<file path="src/rtl/spatz_xif_mem_responder.sv">
// spatz_xif_mem_responder
// Bridges the Spatz VLSU X-interface memory port onto a simple req/gnt/rvalid
// memory bus. Aligned requests pass straight through and are tracked in an
// in-order ID FIFO. Misaligned requests are answered locally with an exception
// result, but only once every older request has returned, so results stay in order.
module spatz_xif_mem_responder #(
  parameter int unsigned NrOutstanding = 4,
  parameter int unsigned IdWidth       = 4
) (
  input  logic               clk_i,
  input  logic               rst_ni,
  // X-interface memory request
  input  logic               x_mem_valid_i,
  output logic               x_mem_ready_o,
  input  logic [IdWidth-1:0] x_mem_id_i,
  input  logic [31:0]        x_mem_addr_i,
  input  logic               x_mem_we_i,
  input  logic [1:0]         x_mem_size_i,
  input  logic [3:0]         x_mem_be_i,
  input  logic [31:0]        x_mem_wdata_i,
  output logic               x_mem_resp_exc_o,
  output logic [5:0]         x_mem_resp_exccode_o,
  // Memory-side request
  output logic               mem_req_o,
  output logic [31:0]        mem_addr_o,
  output logic               mem_we_o,
  output logic [3:0]         mem_be_o,
  output logic [31:0]        mem_wdata_o,
  input  logic               mem_gnt_i,
  // Memory-side in-order response
  input  logic               mem_rvalid_i,
  input  logic [31:0]        mem_rdata_i,
  input  logic               mem_err_i,
  // X-interface memory result (always consumed)
  output logic               x_mem_result_valid_o,
  output logic [IdWidth-1:0] x_mem_result_id_o,
  output logic [31:0]        x_mem_result_rdata_o,
  output logic               x_mem_result_err_o
);

  localparam int unsigned          PtrWidth = $clog2(NrOutstanding);
  localparam int unsigned          CntWidth = PtrWidth + 1;
  localparam logic [CntWidth-1:0]  MaxCnt   = CntWidth'(NrOutstanding);
  localparam logic [5:0]           ExcLoadMisaligned  = 6'd4;
  localparam logic [5:0]           ExcStoreMisaligned = 6'd6;

  typedef enum logic [1:0] {
    S_IDLE,
    S_DRAIN,
    S_ERR
  } state_e;

  // One FIFO entry per granted request: the ID to return and whether it was
  // a store (stores return zero read data).
  typedef struct packed {
    logic               we;
    logic [IdWidth-1:0] id;
  } entry_t;

  state_e              r_state;
  state_e              w_state_next;
  logic [CntWidth-1:0] r_cnt;
  logic [PtrWidth-1:0] r_wptr;
  logic [PtrWidth-1:0] r_rptr;
  entry_t              r_fifo [NrOutstanding];
  entry_t              w_head;

  logic                w_misaligned;
  logic                w_cnt_full;
  logic                w_cnt_zero;
  logic                w_grant;
  logic                w_rsp_pop;
  logic                w_err_acc;

  logic                r_res_valid;
  logic [IdWidth-1:0]  r_res_id;
  logic [31:0]         r_res_rdata;
  logic                r_res_err;

  // Alignment check: size 3 is never legal.
  assign w_misaligned = (x_mem_size_i == 2'd3)
                     || ((x_mem_size_i == 2'd1) && x_mem_addr_i[0])
                     || ((x_mem_size_i == 2'd2) && (x_mem_addr_i[1:0] != 2'b00));

  assign w_cnt_full = (r_cnt == MaxCnt);
  assign w_cnt_zero = (r_cnt == '0);
  assign w_grant    = mem_req_o && mem_gnt_i;
  // A response with nothing outstanding is stray and is dropped.
  assign w_rsp_pop  = mem_rvalid_i && !w_cnt_zero;
  assign w_head     = r_fifo[r_rptr];

  assign mem_addr_o  = x_mem_addr_i;
  assign mem_we_o    = x_mem_we_i;
  assign mem_be_o    = x_mem_be_i;
  assign mem_wdata_o = x_mem_wdata_i;

  assign x_mem_resp_exc_o     = w_err_acc;
  assign x_mem_resp_exccode_o = !w_err_acc ? 6'd0
                              : (x_mem_we_i ? ExcStoreMisaligned : ExcLoadMisaligned);

  assign x_mem_result_valid_o = r_res_valid;
  assign x_mem_result_id_o    = r_res_id;
  assign x_mem_result_rdata_o = r_res_rdata;
  assign x_mem_result_err_o   = r_res_err;

  // State register.
  always_ff @(posedge clk_i or negedge rst_ni) begin
    // NOTE: sequential state uses non-blocking assignments so every flop
    // samples the pre-edge value of every other flop.
    if (!rst_ni) r_state <= S_IDLE;
    else         r_state <= w_state_next;
  end

  // Next-state logic: misaligned requests wait in DRAIN until nothing is outstanding.
  always_comb begin
    // NOTE: every combinational output gets a default first so no path
    // leaves it unassigned and infers a latch.
    w_state_next = r_state;
    unique case (r_state)
      S_IDLE: begin
        if (x_mem_valid_i && w_misaligned)
          w_state_next = w_cnt_zero ? S_ERR : S_DRAIN;
      end
      S_DRAIN: begin
        if (w_cnt_zero)
          w_state_next = (x_mem_valid_i && w_misaligned) ? S_ERR : S_IDLE;
      end
      S_ERR:   w_state_next = S_IDLE;
      default: w_state_next = S_IDLE;
    endcase
  end

  // Output logic: handshake and memory request, all held low during reset.
  always_comb begin
    mem_req_o     = 1'b0;
    x_mem_ready_o = 1'b0;
    w_err_acc     = 1'b0;
    if (rst_ni) begin
      unique case (r_state)
        S_IDLE: begin
          if (x_mem_valid_i && !w_misaligned) begin
            mem_req_o     = !w_cnt_full;
            x_mem_ready_o = !w_cnt_full && mem_gnt_i;
          end else if (x_mem_valid_i && w_cnt_zero) begin
            w_err_acc     = 1'b1;
            x_mem_ready_o = 1'b1;
          end
        end
        S_DRAIN: begin
          if (x_mem_valid_i && w_misaligned && w_cnt_zero) begin
            w_err_acc     = 1'b1;
            x_mem_ready_o = 1'b1;
          end
        end
        default: ;
      endcase
    end
  end

  // Outstanding counter: a grant and a response in the same cycle cancel.
  always_ff @(posedge clk_i or negedge rst_ni) begin
    if (!rst_ni) begin
      r_cnt <= '0;
    end else begin
      unique case ({w_grant, w_rsp_pop})
        2'b10:   r_cnt <= r_cnt + CntWidth'(1);
        2'b01:   r_cnt <= r_cnt - CntWidth'(1);
        default: r_cnt <= r_cnt;
      endcase
    end
  end

  // ID FIFO pointers; depth is a power of two so they wrap naturally.
  always_ff @(posedge clk_i or negedge rst_ni) begin
    if (!rst_ni) begin
      r_wptr <= '0;
      r_rptr <= '0;
    end else begin
      if (w_grant)   r_wptr <= r_wptr + PtrWidth'(1);
      if (w_rsp_pop) r_rptr <= r_rptr + PtrWidth'(1);
    end
  end

  // ID FIFO storage.
  always_ff @(posedge clk_i) begin
    // NOTE: storage is deliberately not reset; the pointers and counter
    // define which entries are live, so stale contents are never read.
    if (w_grant) r_fifo[r_wptr] <= '{we: x_mem_we_i, id: x_mem_id_i};
  end

  // Result register: memory responses and misaligned-error results are
  // mutually exclusive (one needs cnt>0, the other cnt=0).
  always_ff @(posedge clk_i or negedge rst_ni) begin
    if (!rst_ni) begin
      r_res_valid <= 1'b0;
      r_res_id    <= '0;
      r_res_rdata <= '0;
      r_res_err   <= 1'b0;
    end else if (w_rsp_pop) begin
      r_res_valid <= 1'b1;
      r_res_id    <= w_head.id;
      r_res_rdata <= w_head.we ? 32'd0 : mem_rdata_i;
      r_res_err   <= mem_err_i;
    end else if (w_err_acc) begin
      r_res_valid <= 1'b1;
      r_res_id    <= x_mem_id_i;
      r_res_rdata <= 32'd0;
      r_res_err   <= 1'b1;
    end else begin
      r_res_valid <= 1'b0;
      r_res_id    <= '0;
      r_res_rdata <= '0;
      r_res_err   <= 1'b0;
    end
  end

endmodule
</file>
<file path="config.mk">
export PLATFORM = ihp-sg13g2
export DESIGN_NAME = spatz_xif_mem_responder
export DESIGN_NICKNAME = d
export VERILOG_FILES = /design/src/rtl/spatz_xif_mem_responder.sv
export SDC_FILE = /design/constraint.sdc
export NUM_CORES = 1
export LEC_CHECK = 0
export BUFFER_PORTS_ARGS = -buffer_cell sg13g2_buf_4
export CAP_MARGIN = 25
export CORE_AREA = 18 18 107 198
export CTS_CLUSTER_DIAMETER = 30
export DETAILED_ROUTE_END_ITERATION = 8
export DIE_AREA = 0 0 125 216
export GPL_TIMING_DRIVEN = 0
export PLACE_DENSITY = 0.7
export SYNTH_ARGS = -nofsm -noshare
export SYNTH_HDL_FRONTEND = slang
export SYNTH_SLANG_ARGS = --single-unit
export TNS_END_PERCENT = 50
</file>
<file path="constraint.sdc">
create_clock -name clk_i -period 1 [get_ports clk_i]
set_input_delay 0.15 -clock clk_i [delete_from_list [all_inputs] [get_ports clk_i]]
set_output_delay 0.15 -clock clk_i [all_outputs]
set_load 0.05 [all_outputs]
</file>
# Word level (Yosys, flattened, before mapping)
# Memories as Yosys holds them, arrays and structs flattened.
# Index checks and enable logic that the tools add are counted.
[op_classes]
addsub = 4
n_eq_ne = 9
n_mux = 28
n_reduce_logical = 19
[op_table]
columns = ["cell", "n"]
rows = [
  ["$mux W32", 2],
  ["$mux W1", 14],
  ["$mux W2", 5],
  ["$logic_and A1 B1 Y1", 9],
  ["$mux W4", 2],
  ["$eq A2 B1 Y1 const B", 3],
  ["$eq A2 B2 Y1 const B", 3],
  ["$pmux W3 S2", 1],
  ["$add A2 B1 Y2 const B", 2],
  ["$ne A2 B2 Y1 const B", 2],
  ["$pmux W1 S2", 2],
  ["$pmux W2 S2", 1],
  ["$reduce_bool A2 Y1", 2],
  ["$add A3 B1 Y3 const B", 1],
  ["$eq A3 B3 Y1 const B", 1],
  ["$logic_not A1 Y1", 3],
  ["$logic_not A3 Y1", 1],
  ["$mux W3", 1],
  ["$sub A3 B1 Y3 const B", 1],
  ["$logic_not A2 Y1", 1],
  ["$logic_or A1 B1 Y1", 2],
  ["$reduce_and A2 Y1", 1],
]
[word_totals]
ff_bits = 47
mem_bits_rw = 20
inputBits = 113
out_inout_bits = 116
memories = 1
[mem_list]
columns = ["name", "words", "word_bits", "read_ports", "rd_ports_with_merged_regs", "wr", "line", "source"]
rows = [
  ["r_fifo", 4, 5, 1, 0, 1, "65", "entry_t r_fifo [NrOutstanding];"],
]

# Longest topological paths before layout
# Gate-level depths: netlist of run 1.
[logic_depth]
depth_word = 12
ltp_mapped = 7
ltp_nobuf = 6

# Worst setup path after synthesis of run 1
# Ideal clock, no wire load.
[synth_path]
kind = "register to output"
start = "reg r_cnt[1]"
end = "out x_mem_resp_exccode_o[1]"
arrival_ns = 1.189
slack_ns = -0.339
stages_incl_launch_ff = 6
n_path_buf = 0
path_cell_list = "dfrbpq_1 -> nor3_1 -> and4_1 -> nand2_1 -> inv_1 -> and2_1"
[synth_via]
elab_chain_len = 7
elab_cells_between_ends = 9
[synth_lines]
columns = ["item", "line", "source"]
rows = [
  ["start, declared", "62", "logic [CntWidth-1:0] r_cnt;"],
  ["start signal, assigned", "166", "2'b10: r_cnt <= r_cnt + CntWidth'(1);"],
  ["start signal, assigned", "167", "2'b01: r_cnt <= r_cnt - CntWidth'(1);"],
  ["start signal, assigned", "168", "default: r_cnt <= r_cnt;"],
  ["$logic_not A3 Y1 *", "86", "assign w_cnt_zero = (r_cnt == '0);"],
  ["$logic_and A1 B1 Y1", "144", "end else if (x_mem_valid_i && w_cnt_zero) begin"],
  ["$mux W1", "144", ""],
  ["$mux W1", "141", "if (x_mem_valid_i && !w_misaligned) begin"],
  ["$pmux W1 S2 *", "139", "unique case (r_state)"],
  ["$mux W1 *", "138", "if (rst_ni) begin"],
  ["net x_mem_resp_exc_o", "21", "output logic x_mem_resp_exc_o,"],
  ["$mux W3 *", "98", "assign x_mem_resp_exccode_o = !w_err_acc ? 6'd0"],
  ["end, declared", "22", "output logic [5:0] x_mem_resp_exccode_o,"],
]
# The timed path passes the listed nets; every way through them passes the cells marked *.

# Worst setup path after layout of run 1
[layout_path]
start = "reg r_cnt[2]"
end = "out x_mem_resp_exccode_o[1]"
[layout_via]
elab_chain_len = 7
elab_cells_between_ends = 9
[layout_lines]
columns = ["item", "line"]
rows = [
  ["$logic_not A3 Y1 *", "86"],
  ["$logic_and A1 B1 Y1", "144"],
  ["$mux W1", "144"],
  ["$mux W1", "141"],
  ["$pmux W1 S2 *", "139"],
  ["$mux W1 *", "138"],
  ["$mux W3 *", "98"],
]
# Mark *: on every way between the ends. The rest lies on a longest branch, timed or not.

==> key figures, run 1 <==
Final layout
  • Fin cells: 543
  • Most common cell after layout, fill and taps aside: buf_4
  • Share of cells above drive strength 1: 41.1%
  • Final instance area: 9670 um^2
  • Nets: 645
  • Fill count: 720
  • # diodes: 0
  • Most frequent cells in the layout: buf_4, buf_1, dfrbpq_1, and2_1, dlygate4sd3_1
  • Area grow syn2layout: 79.3%

Clock tree
  • CTS root buf: buf_8
  • TritonCTS clock tree: built
  • Clock sinks: 67
  • Clock insertion delay at the later pin of the skew report: 0.29 ns
  • CTS clk-pin slew, worst paths: 0.03 ns
  • Cts bufs inserted: 17
  • Clk buf depth: 2
  • CTS H-Tree Depth: 4

Worst hold path
  • Worst Hold Class: primary input to register

Die
  • TAP cells: 0
  • Die Width: 125 um
  • Ports: 229
  • Core area: 15700 um^2
  • FP Rows: 47
  • Die Ht: 216 um
  • Starting density of the core: 34.4%
  • DIE AREA: 27000 um^2

Setup path
  • Crit-path max FO: 4
  • Worst Path Class, Setup: register to output pin
  • Critical path arrival: 1.11 ns
  • Req. time, crit path: 0.85 ns
  • Worst Setup Start Kind: register
  • Crit. End Element: output pin

Logic synthesis
  • Top_reg_cell synth: dfrbpq_1
  • Synthesized area: 5390 um^2
  • Seq/Total Area, Yosys: 60.9%
  • Syn_area_per_cell: 19.8 um^2
  • Cells after Synth: 272
  • Synth cell types: 29
  • Seq cells post-synth: 67
  • YS warnings: 1

Drt
  • Pre-antenna DRT Iters: 4
  • Detail Route Antenna Nets: 0
  • Via/cell ratio: 4.77
  • DR DRC count: 0
  • DRT iter0 DRCs: 110
  • Final wirelength: 16100 um
  • Routed length per instance: 29.7 um
  • Vias post-DR: 2588

Placement
  • Buffers added on ports: 158
  • Cell Area, Placed: 7980 um^2
  • Post-DP HPWL: 12600 um
  • GPL Wtd Cong: 0.697
  • Dpl cells: 464

STA
  • Hold WS: 0.0149 ns
  • Min Tclk post-route: 1.26 ns
  • Final-report setup violation count: 59
  • Setup Skew: 0.00362 ns
  • Period Utilization, post-route: 126%
  • Max-fanout violation count: 1
  • Final WS setup: -0.259 ns
  • Setup repair after global routing missed its margin: yes
  • Peak Freq: 794 MHz
  • Final Hold Fails: 0
  • Count of pins over their slew limit: 0
  • Slew HR: 90.5%
  • Worst slew pin tran: 0.238 ns
  • Setup TNS: -6.28 ns

Global routing
  • Total gr overflow: 0
  • Largest net degree at the start of global routing: 17
  • Initial antenna violation count: 0
  • Vias in the first global route: 2778
  • Global-route wire length before repair: 22900 um
  • Tot GR Track Use: 8.05%

Job
  • Number of max-cap violations: 0

Run status
  • Outcome: finished with violations
  • Failing checks: fanout limit, setup timing

Pwr
  • Leakage: 494 nW
  • Peak supply drop: 15.2 mV
  • PwrDens: 1220 nW/um^2
-- metal layers --
layer   wire (um)  share of wire [%]  GRT usage (%)
Metal2       8450                 52           19.6
Metal3       7410                 46           13.0
Metal4        264                1.6          0.272
Metal5         15              0.093              0
-- power by group --
part / internal (W) / total, W / switching (W)
clock network: 0.00243 / 0.00340 / 0.000973
logic: 0.00166 / 0.00335 / 0.00169
registers: 0.00482 / 0.00509 / 0.000266
total: 0.00891 / 0.0118 / 0.00292
-- cells in the mapped netlist (2+ instances only) --
master	count	area (um^2)
o21ai_1	5	45.4
nand4_1	2	21.8
nor3_1	2	18.1
nor3_2	4	65.3
buf_4	3	43.5
nand2_1	8	58.1
xnor2_1	3	43.5
nor2_1	4	29.0
dfrbpq_1	67	3280
a21oi_1	5	45.4
and3_1	4	50.8
mux2_1	20	363
buf_1	76	552
mux4_1	5	191
nor2b_1	3	27.2
inv_1	8	43.5
and2_1	33	299
buf_2	4	36.3
nand2b_1	2	18.1
inv_2	2	14.5
and4_1	4	58.1
-- logic make-up after synthesis --
family	count (synthesis)	synth area share, %
xor+xnor	4	1.08
other cells	2	0.269
buf+inv	93	12.8
simple gates	69	12.6
compound gates	12	2.19
flops	67	60.9
mux	25	10.3
-- critical path, stage by stage (launching register included) --
cell	delay, ns
dfrbpq_2	0.18
nor3_2	0.11
and4_1	0.19
nand2_2	0.09
inv_4	0.05
and2_2	0.11
buf_8	0.09
-- stage by stage --
step | total power, W | setup WS, ns | utilization (%)
floorplan | 0.00695 | -0.0652 | -
detailed placement | 0.00802 | -0.915 | 50.8
global placement | 0.00794 | -0.597 | 50.3
finish | 0.0118 | -0.259 | 61.6
global route | 0.0122 | -0.345 | 61.6
CTS | 0.0118 | -0.252 | 60.4
-- repair_timing --
item	4_1_cts	5_1_grt
hold buffers	17	6
endpoints found under the hold margin	17	6
setup buffers	20	9
resized for setup	36	8
endpoints found under the setup margin	66	67
pin swaps	34	5
-- sequential cells by signal (all words and copies together) (netlist names), 2 cells and up --
register,flops
r_state,2
x_mem_result_rdata_o,32
r_wptr,2
r_cnt,3
r_rptr,2
x_mem_result_id_o,4
r_fifo,20
-- worst paths after layout --
path	startpoint	endpoint	slack, ns	depth (start not counted)
hold reg to reg	r_state[1]	r_state[0]	0.27	1
setup reg to reg	r_cnt[0]	r_fifo[2][0]	-0.17	9
min in group asynchronous	rst_ni	x_mem_result_id_o[0]	0.06	1
hold / removal	mem_rdata_i[29]	x_mem_result_rdata_o[29]	0.01	2
max in group asynchronous	rst_ni	x_mem_result_rdata_o[31]	0.17	4
setup / recovery	r_cnt[2]	x_mem_resp_exccode_o[1]	-0.26	6
-- layout make-up --
cell class | instances | area, um^2 | area share, %
multi-input combinational | 110 | 1440 | 14.9
sequential | 67 | 3290 | 34.0
tie | 24 | 174 | 1.80
buffer | 82 | 671 | 6.94
clock inverter | 13 | 70.8 | 0.732
timing repair buffer | 220 | 3210 | 33.2
inverter | 10 | 63.5 | 0.657
clock buffer | 17 | 749 | 7.75
Note: power is estimated with default switching activity, not from simulation.
==> run 2: changes to the inputs <==
--- a/config.mk
+++ b/config.mk
@@ -5,12 +5,13 @@
 export SDC_FILE = /design/constraint.sdc
 export NUM_CORES = 1
 export LEC_CHECK = 0
+export ABC_AREA = 1
 export BUFFER_PORTS_ARGS = -buffer_cell sg13g2_buf_4
 export CAP_MARGIN = 25
-export CORE_AREA = 18 18 107 198
+export CORE_AREA = 18 18 108 200
 export CTS_CLUSTER_DIAMETER = 30
 export DETAILED_ROUTE_END_ITERATION = 8
-export DIE_AREA = 0 0 125 216
+export DIE_AREA = 0 0 126 218
 export GPL_TIMING_DRIVEN = 0
 export PLACE_DENSITY = 0.7
 export SYNTH_ARGS = -nofsm -noshare
==> key figures, run 2 <==
Logic synthesis
  • Seq/Total Area, Yosys: 59.5% (-1.4 points)
  • Cell with the most instances after synthesis: buf_1
  • Synthesized area: 5520 um^2 (+2.3%)
  • Seq cells post-synth: 67 (unchanged)
  • Top_reg_cell synth: dfrbpq_1
  • Largest cells by area after synthesis: dfrbpq_1, buf_1, nor2b_1
  • Compound-Gate Fraction of Synth Area: 8.16% (+6.0 points)
  • Yosys top cell by area: dfrbpq_1
  • Synth cell types: 23 (-21%)
  • Simple-gate share of the synthesized area: 15.9% (+3.4 points)
  • Syn_area_per_cell: 16.2 um^2 (-18%)
  • Synth top cells by count: buf_1, dfrbpq_1, nor2b_1, o21ai_1, inv_1
  • Cells after Synth: 340 (+25%)
  • XOR/XNOR share of the synthesized area: 1.58% (+0.50 points)
  • Largest family of logic cells by synthesized area: simple AND/OR/NAND/NOR gates
  • Post-synthesis mux area share: 0% (-10 points)
  • Share of the synthesized area in the top cell type: 59.5% (-1.4 points)
  • YS warnings: 1 (unchanged)

Global routing
  • Total gr overflow: 0 (unchanged)
  • Largest net degree at the start of global routing: 17 (unchanged)
  • Global-route wire length before repair: 24500 um (+6.8%)
  • Initial antenna violation count: 0 (unchanged)
  • Tot GR Track Use: 8.48% (+0.43 points)
  • Vias in the first global route: 3228 (+16%)

STA
  • Min Tclk post-route: 1.28 ns (+0.0206 ns)
  • Setup Skew: 0.00492 ns (+0.00130 ns)
  • Final WS setup: -0.280 ns (-0.0206 ns)
  • Max-fanout violation count: 1 (unchanged)
  • Slew HR: 89.5% (-1.0 points)
  • Final Hold Fails: 0 (unchanged)
  • Peak Freq: 781 MHz (-1.6%)
  • Count of pins over their slew limit: 0 (unchanged)
  • Setup TNS: -7.34 ns (-1.06 ns)
  • Setup repair after global routing missed its margin: yes
  • Worst slew pin tran: 0.264 ns (+0.0260 ns)
  • Final-report setup violation count: 60 (+1.7%)
  • Period Utilization, post-route: 128% (+2.1 points)

Clock tree
  • Cts bufs inserted: 17 (unchanged)
  • CTS H-Tree Depth: 4 (unchanged)
  • TritonCTS clock tree: built
  • CTS clk-pin slew, worst paths: 0.03 ns (about the same)
  • CTS root buf: buf_8
  • Clock sinks: 67 (unchanged)
  • Clock insertion delay at the later pin of the skew report: 0.29 ns (about the same)
  • Clk buf depth: 2 (unchanged)

Setup path
  • Worst Path Class, Setup: register to output pin
  • Crit. End Element: output pin
  • Req. time, crit path: 0.85 ns (about the same)
  • Critical path arrival: 1.13 ns (+0.02 ns)
  • Worst Setup Start Kind: register
  • Crit-path max FO: 4 (unchanged)

Pwr
  • Net Sw Frac: 26.6% (+1.9 points)
  • PwrDens: 1110 nW/um^2 (-9.0%)
  • Clk pwr share: 29.9% (+1.2 points)
  • Peak supply drop: 8.90 mV (-42%)
  • Leakage: 481 nW (-2.6%)
  • Pint: 0.00834 W (-6.4%)
  • Net Sw Power: 0.00302 W (+3.2%)
  • Seq pwr share: 42.3% (-0.7 points)
  • Combinational power share: 27.7% (-0.6 points)

Placement
  • GPL Wtd Cong: 0.736 (+5.5%)
  • Post-DP HPWL: 13400 um (+6.4%)
  • Place WS: -0.961 ns (-0.0465 ns)
  • Buffers added on ports: 158 (unchanged)

Drt
  • Routed length per instance: 27.4 um (-7.8%)
  • Detail Route Antenna Nets: 0 (unchanged)
  • Final wirelength: 17200 um (+6.5%)
  • DR DRC count: 0 (unchanged)
  • Pre-antenna DRT Iters: 4 (unchanged)
  • Via/cell ratio: 4.83 (+1.4%)
  • DRT iter0 DRCs: 136 (+24%)
  • Vias post-DR: 3029 (+17%)

Final layout
  • Area grow syn2layout: 84.7%
  • Share of cells above drive strength 1: 44.2% (+3.1 points)
  • Nets: 729 (+13%)
  • Most frequent cells in the layout: buf_4, buf_1, dfrbpq_1, inv_1, o21ai_1
  • Largest register FFs: 32 (unchanged)
  • Most common cell after layout, fill and taps aside: buf_4
  • # diodes: 0 (unchanged)

Die
  • DIE AREA: 27500 um^2 (+1.7%)
  • Die Width: 126 um (+0.80%)
  • Starting density of the core: 34.6% (+0.23 points)
  • Core area: 15900 um^2 (+1.6%)
  • TAP cells: 0 (unchanged)
  • FP Rows: 47 (unchanged)
  • Die Ht: 218 um (+0.93%)
  • Ports: 229 (unchanged)

Run status
  • Outcome: finished with violations
  • Failing checks: fanout limit, setup timing

Job
  • Number of max-cap violations: 0 (unchanged)

Worst hold path
  • Worst Hold Class: primary input to register
## run 2: final cells by class
| class | count | area (um^2) |
|---|---|---|
| fill | 736 | 5760 |
| sequential | 67 | 3290 |
| timing repair buffer | 236 | 3450 |
| multi-input combinational | 154 | 1570 |
| buffer | 80 | 650 |
| inverter | 36 | 232 |
| clock buffer | 17 | 749 |
| tie | 24 | 174 |
| clock inverter | 13 | 70.8 |
## run 2: worst paths after layout
kind	from	endpoint	slack (ns)	depth (start not counted)
worst max-delay path	r_cnt[0]	x_mem_resp_exccode_o[2]	-0.28	8
worst min register to register	r_fifo[1][2]	r_fifo[1][2]	0.30	2
worst max register to register	r_cnt[0]	r_fifo[3][4]	-0.25	12
min in group asynchronous	rst_ni	x_mem_result_rdata_o[6]	0.09	1
worst min-delay path	mem_rdata_i[25]	x_mem_result_rdata_o[25]	0.01	2
max in group asynchronous	rst_ni	x_mem_result_rdata_o[24]	0.23	4
## run 2: repair_timing
item	in CTS	in global routing
endpoints found under the hold margin	17	8
gates resized for setup	91	28
setup buffers	34	11
pin swaps	14	20
endpoints found under the setup margin	68	66
hold buffers	17	8
## run 2: per-stage QoR
step | instances | utilization (%) | hold WS, ns | instance area (um^2) | power (W)
floorplan | 362 | - | 0.240 | 5680 | 0.00637
global placement | 520 | 50.0 | 0.288 | 7980 | 0.00729
detailed placement | 539 | 50.9 | 0.291 | 8120 | 0.00741
CTS | 617 | 62.0 | 0.000134 | 9890 | 0.0112
global route | 627 | 63.9 | 0.000500 | 10200 | 0.0118
finish | 627 | 63.9 | 0.0121 | 10200 | 0.0114
## run 2: kinds of logic after synthesis
group | count (synthesis)
other cells | 2
compound gates | 49
xor+xnor | 6
flops | 67
simple gates | 99
buf+inv | 117
## run 2: layer usage
| layer | GRT usage [%] | wire length [um] | vias up |
|---|---|---|---|
| Metal3 | 13.2 | 7810 | 60 |
| Metal2 | 21.5 | 9100 | 1381 |
| Metal1 | - | - | 1588 |
| Metal4 | 0.0508 | 277 | 0 |
| Metal5 | 0 | 0 | - |
## run 2: power groups by stage
stage          combinational [W]  clock, W  sequential [W]
3_3_place_gp             0.00251         0         0.00478
4_1_cts                  0.00299   0.00343         0.00479
2_1_floorplan            0.00111         0         0.00526
3_5_place_dp             0.00262         0         0.00479
6_report                 0.00315   0.00340         0.00481
5_1_grt                  0.00336   0.00355         0.00485
## run 2: worst max-delay path: stages, from the launching register on
cell      delay [ns]
dfrbpq_2        0.19
nor2_2          0.08
nand2_2         0.08
nor3_2          0.12
nand2_2         0.09
buf_8           0.11
inv_8           0.03
buf_8           0.07
buf_16          0.07
==> run 3: changes to the inputs <==
--- a/config.mk
+++ b/config.mk
@@ -14,6 +14,7 @@
 export DIE_AREA = 0 0 126 218
 export GPL_TIMING_DRIVEN = 0
 export PLACE_DENSITY = 0.7
+export RECOVER_POWER = 50
 export SYNTH_ARGS = -nofsm -noshare
 export SYNTH_HDL_FRONTEND = slang
 export SYNTH_SLANG_ARGS = --single-unit
==> key figures, run 3 (same netlist as run 2, synthesis figures left out) <==
Die
  • TAP cells: 0 (unchanged)
  • Die Width: 126 um (unchanged)
  • Die Ht: 218 um (unchanged)
  • Ports: 229 (unchanged)
  • Starting density of the core: 34.6% (unchanged)
  • DIE AREA: 27500 um^2 (unchanged)
  • Core area: 15900 um^2 (unchanged)
  • FP Rows: 47 (unchanged)

Clock tree
  • Cts bufs inserted: 17 (unchanged)
  • Clock insertion delay at the later pin of the skew report: 0.29 ns (about the same)
  • Clk buf depth: 2 (unchanged)
  • CTS root buf: buf_8
  • CTS H-Tree Depth: 4 (unchanged)
  • CTS clk-pin slew, worst paths: 0.03 ns (about the same)
  • TritonCTS clock tree: built
  • Clock sinks: 67 (unchanged)

STA
  • Setup Skew: 0.00492 ns (-0.00000167 ns)
  • Final Hold Fails: 0 (unchanged)
  • Worst slew pin tran: 0.267 ns (+0.00352 ns)
  • Peak Freq: 782 MHz (about the same)
  • Min Tclk post-route: 1.28 ns (-0.000367 ns)
  • Setup repair after global routing missed its margin: yes
  • Period Utilization, post-route: 128% (about the same)
  • Setup TNS: -7.16 ns (+0.172 ns)
  • Final-report setup violation count: 60 (unchanged)
  • Max-fanout violation count: 1 (unchanged)
  • Final WS setup: -0.279 ns (+0.000367 ns)
  • Slew HR: 89.3% (-0.14 points)
  • Count of pins over their slew limit: 0 (unchanged)

Drt
  • Pre-antenna DRT Iters: 4 (unchanged)
  • Via/cell ratio: 4.82 (-0.17%)
  • DR WL Metal3: 7840 um (+0.35%)
  • DR DRC count: 0 (unchanged)
  • Metal4 WL post-DR: 301 um (+8.7%)
  • Metal2 Wirelength: 9050 um (-0.48%)
  • Final wirelength: 17200 um (about the same)
  • Top Layer Used: Metal4
  • Vias post-DR: 3024 (-0.17%)
  • DRT iter0 DRCs: 125 (-8.1%)
  • Detail Route Antenna Nets: 0 (unchanged)
  • Routed length per instance: 27.4 um (about the same)

Final layout
  • Area grow syn2layout: 77.4%
  • Fill count: 786 (+6.8%)
  • Nets: 729 (unchanged)
  • Most frequent cells in the layout: buf_1, buf_4, dfrbpq_1, inv_1, o21ai_1
  • Most common cell after layout, fill and taps aside: buf_1
  • # diodes: 0 (unchanged)
  • Final core occ: 61.4% (-2.5 points)
  • Share of cells above drive strength 1: 35.4% (-8.8 points)
  • Largest register FFs: 32 (unchanged)

Setup path
  • Req. time, crit path: 0.85 ns (about the same)
  • Crit-path slowest cell: dfrbpq_2
  • Worst Setup Start Kind: register
  • Crit. End Element: output pin
  • Delay-heaviest family, CP: simple AND/OR/NAND/NOR gates
  • Crit path cell chain: nor2_2, nand2_2, nor3_2, nand2_2, buf_8, inv_8, buf_8, buf_16
  • Critical path's largest stage delay: 0.19 ns (about the same)
  • Buffers & Inverters on Critical Path: 4 (unchanged)
  • Critical path arrival: 1.13 ns (about the same)
  • Crit-path max FO: 4 (unchanged)
  • Worst Path Class, Setup: register to output pin

Run status
  • Failing checks: fanout limit, setup timing
  • Outcome: finished with violations

Job
  • Number of max-cap violations: 0 (unchanged)

Pwr
  • PwrDens: 1150 nW/um^2 (+3.4%)
  • Total power: 0.0113 W (-0.70%)
  • Leakage: 490 nW (+1.9%)
  • Peak supply drop: 10.4 mV (+17%)

Global routing
  • Initial antenna violation count: 0 (unchanged)
  • Tot GR Track Use: 8.48% (unchanged)
  • Vias in the first global route: 3228 (unchanged)
  • Total gr overflow: 0 (unchanged)
  • Largest net degree at the start of global routing: 17 (unchanged)
  • Global-route wire length before repair: 24500 um (unchanged)

Placement
  • Post-DP HPWL: 13400 um (unchanged)
  • Buffers added on ports: 158 (unchanged)
  • GPL Wtd Cong: 0.736 (unchanged)

Worst hold path
  • Worst Hold Class: primary input to register
==> run 3: final cells by class <==
class	count	area, um^2	area share (%)
timing repair buffer	236	3050	31.1
tie	24	174	1.78
sequential	67	3290	33.7
buffer	80	650	6.63
multi-input combinational	154	1570	16.1
clock inverter	13	70.8	0.723
clock buffer	17	749	7.65
inverter	36	232	2.37
==> run 3: power by group <==
group / total [W] / switching (W) / internal, W
clock network: 0.00340 / 0.000970 / 0.00243
logic: 0.00307 / 0.00180 / 0.00127
registers: 0.00481 / 0.000240 / 0.00457
==> run 3: worst reg2reg max path: cells and delay by family, from the launching register on <==
kind	cells	stage delay, ns
buffers and inverters	5	0.44
AO/OA/AOI/OAI	1	0.04
AND/OR/NAND/NOR	6	0.42
flip-flops	1	0.20
==> run 3: what timing repair did <==
action	CTS	global route
pin swaps	14	20
gates resized for setup	91	28
endpoints found under the setup margin	68	66
endpoints found under the hold margin	17	8
setup buffers	34	11
hold buffers	17	8
cloned	0	0
==> run 3: through the flow <==
stage / cell area, um^2 / hold WS (ns) / std cells / setup WS (ns)
3_3_place_gp: 7980 / 0.288 / 520 / -0.469
3_5_place_dp: 8120 / 0.291 / 539 / -0.961
5_1_grt: 9790 / 0.000500 / 627 / -0.345
6_report: 9790 / 0.0119 / 627 / -0.279
4_1_cts: 9890 / 0.000134 / 617 / -0.228
2_1_floorplan: 5680 / 0.240 / 362 / -0.123
==> run 3: worst paths after layout <==
check / startpoint / to / slack, ns / cells past startpoint
min: mem_rdata_i[25] / x_mem_result_rdata_o[25] / 0.01 / 2
min in group asynchronous: rst_ni / x_mem_result_rdata_o[6] / 0.09 / 1
max: r_cnt[0] / x_mem_resp_exccode_o[2] / -0.28 / 8
max in group asynchronous: rst_ni / x_mem_result_rdata_o[24] / 0.23 / 4
min reg2reg: r_fifo[1][2] / r_fifo[1][2] / 0.30 / 2
max reg2reg: r_cnt[0] / r_fifo[3][4] / -0.24 / 12
==> run 3: layer usage <==
layer | track usage (%) | vias up
Metal4 | 0.0508 | 0
Metal2 | 21.5 | 1374
Metal1 | - | 1590
Metal3 | 13.2 | 60
Metal5 | 0 | -
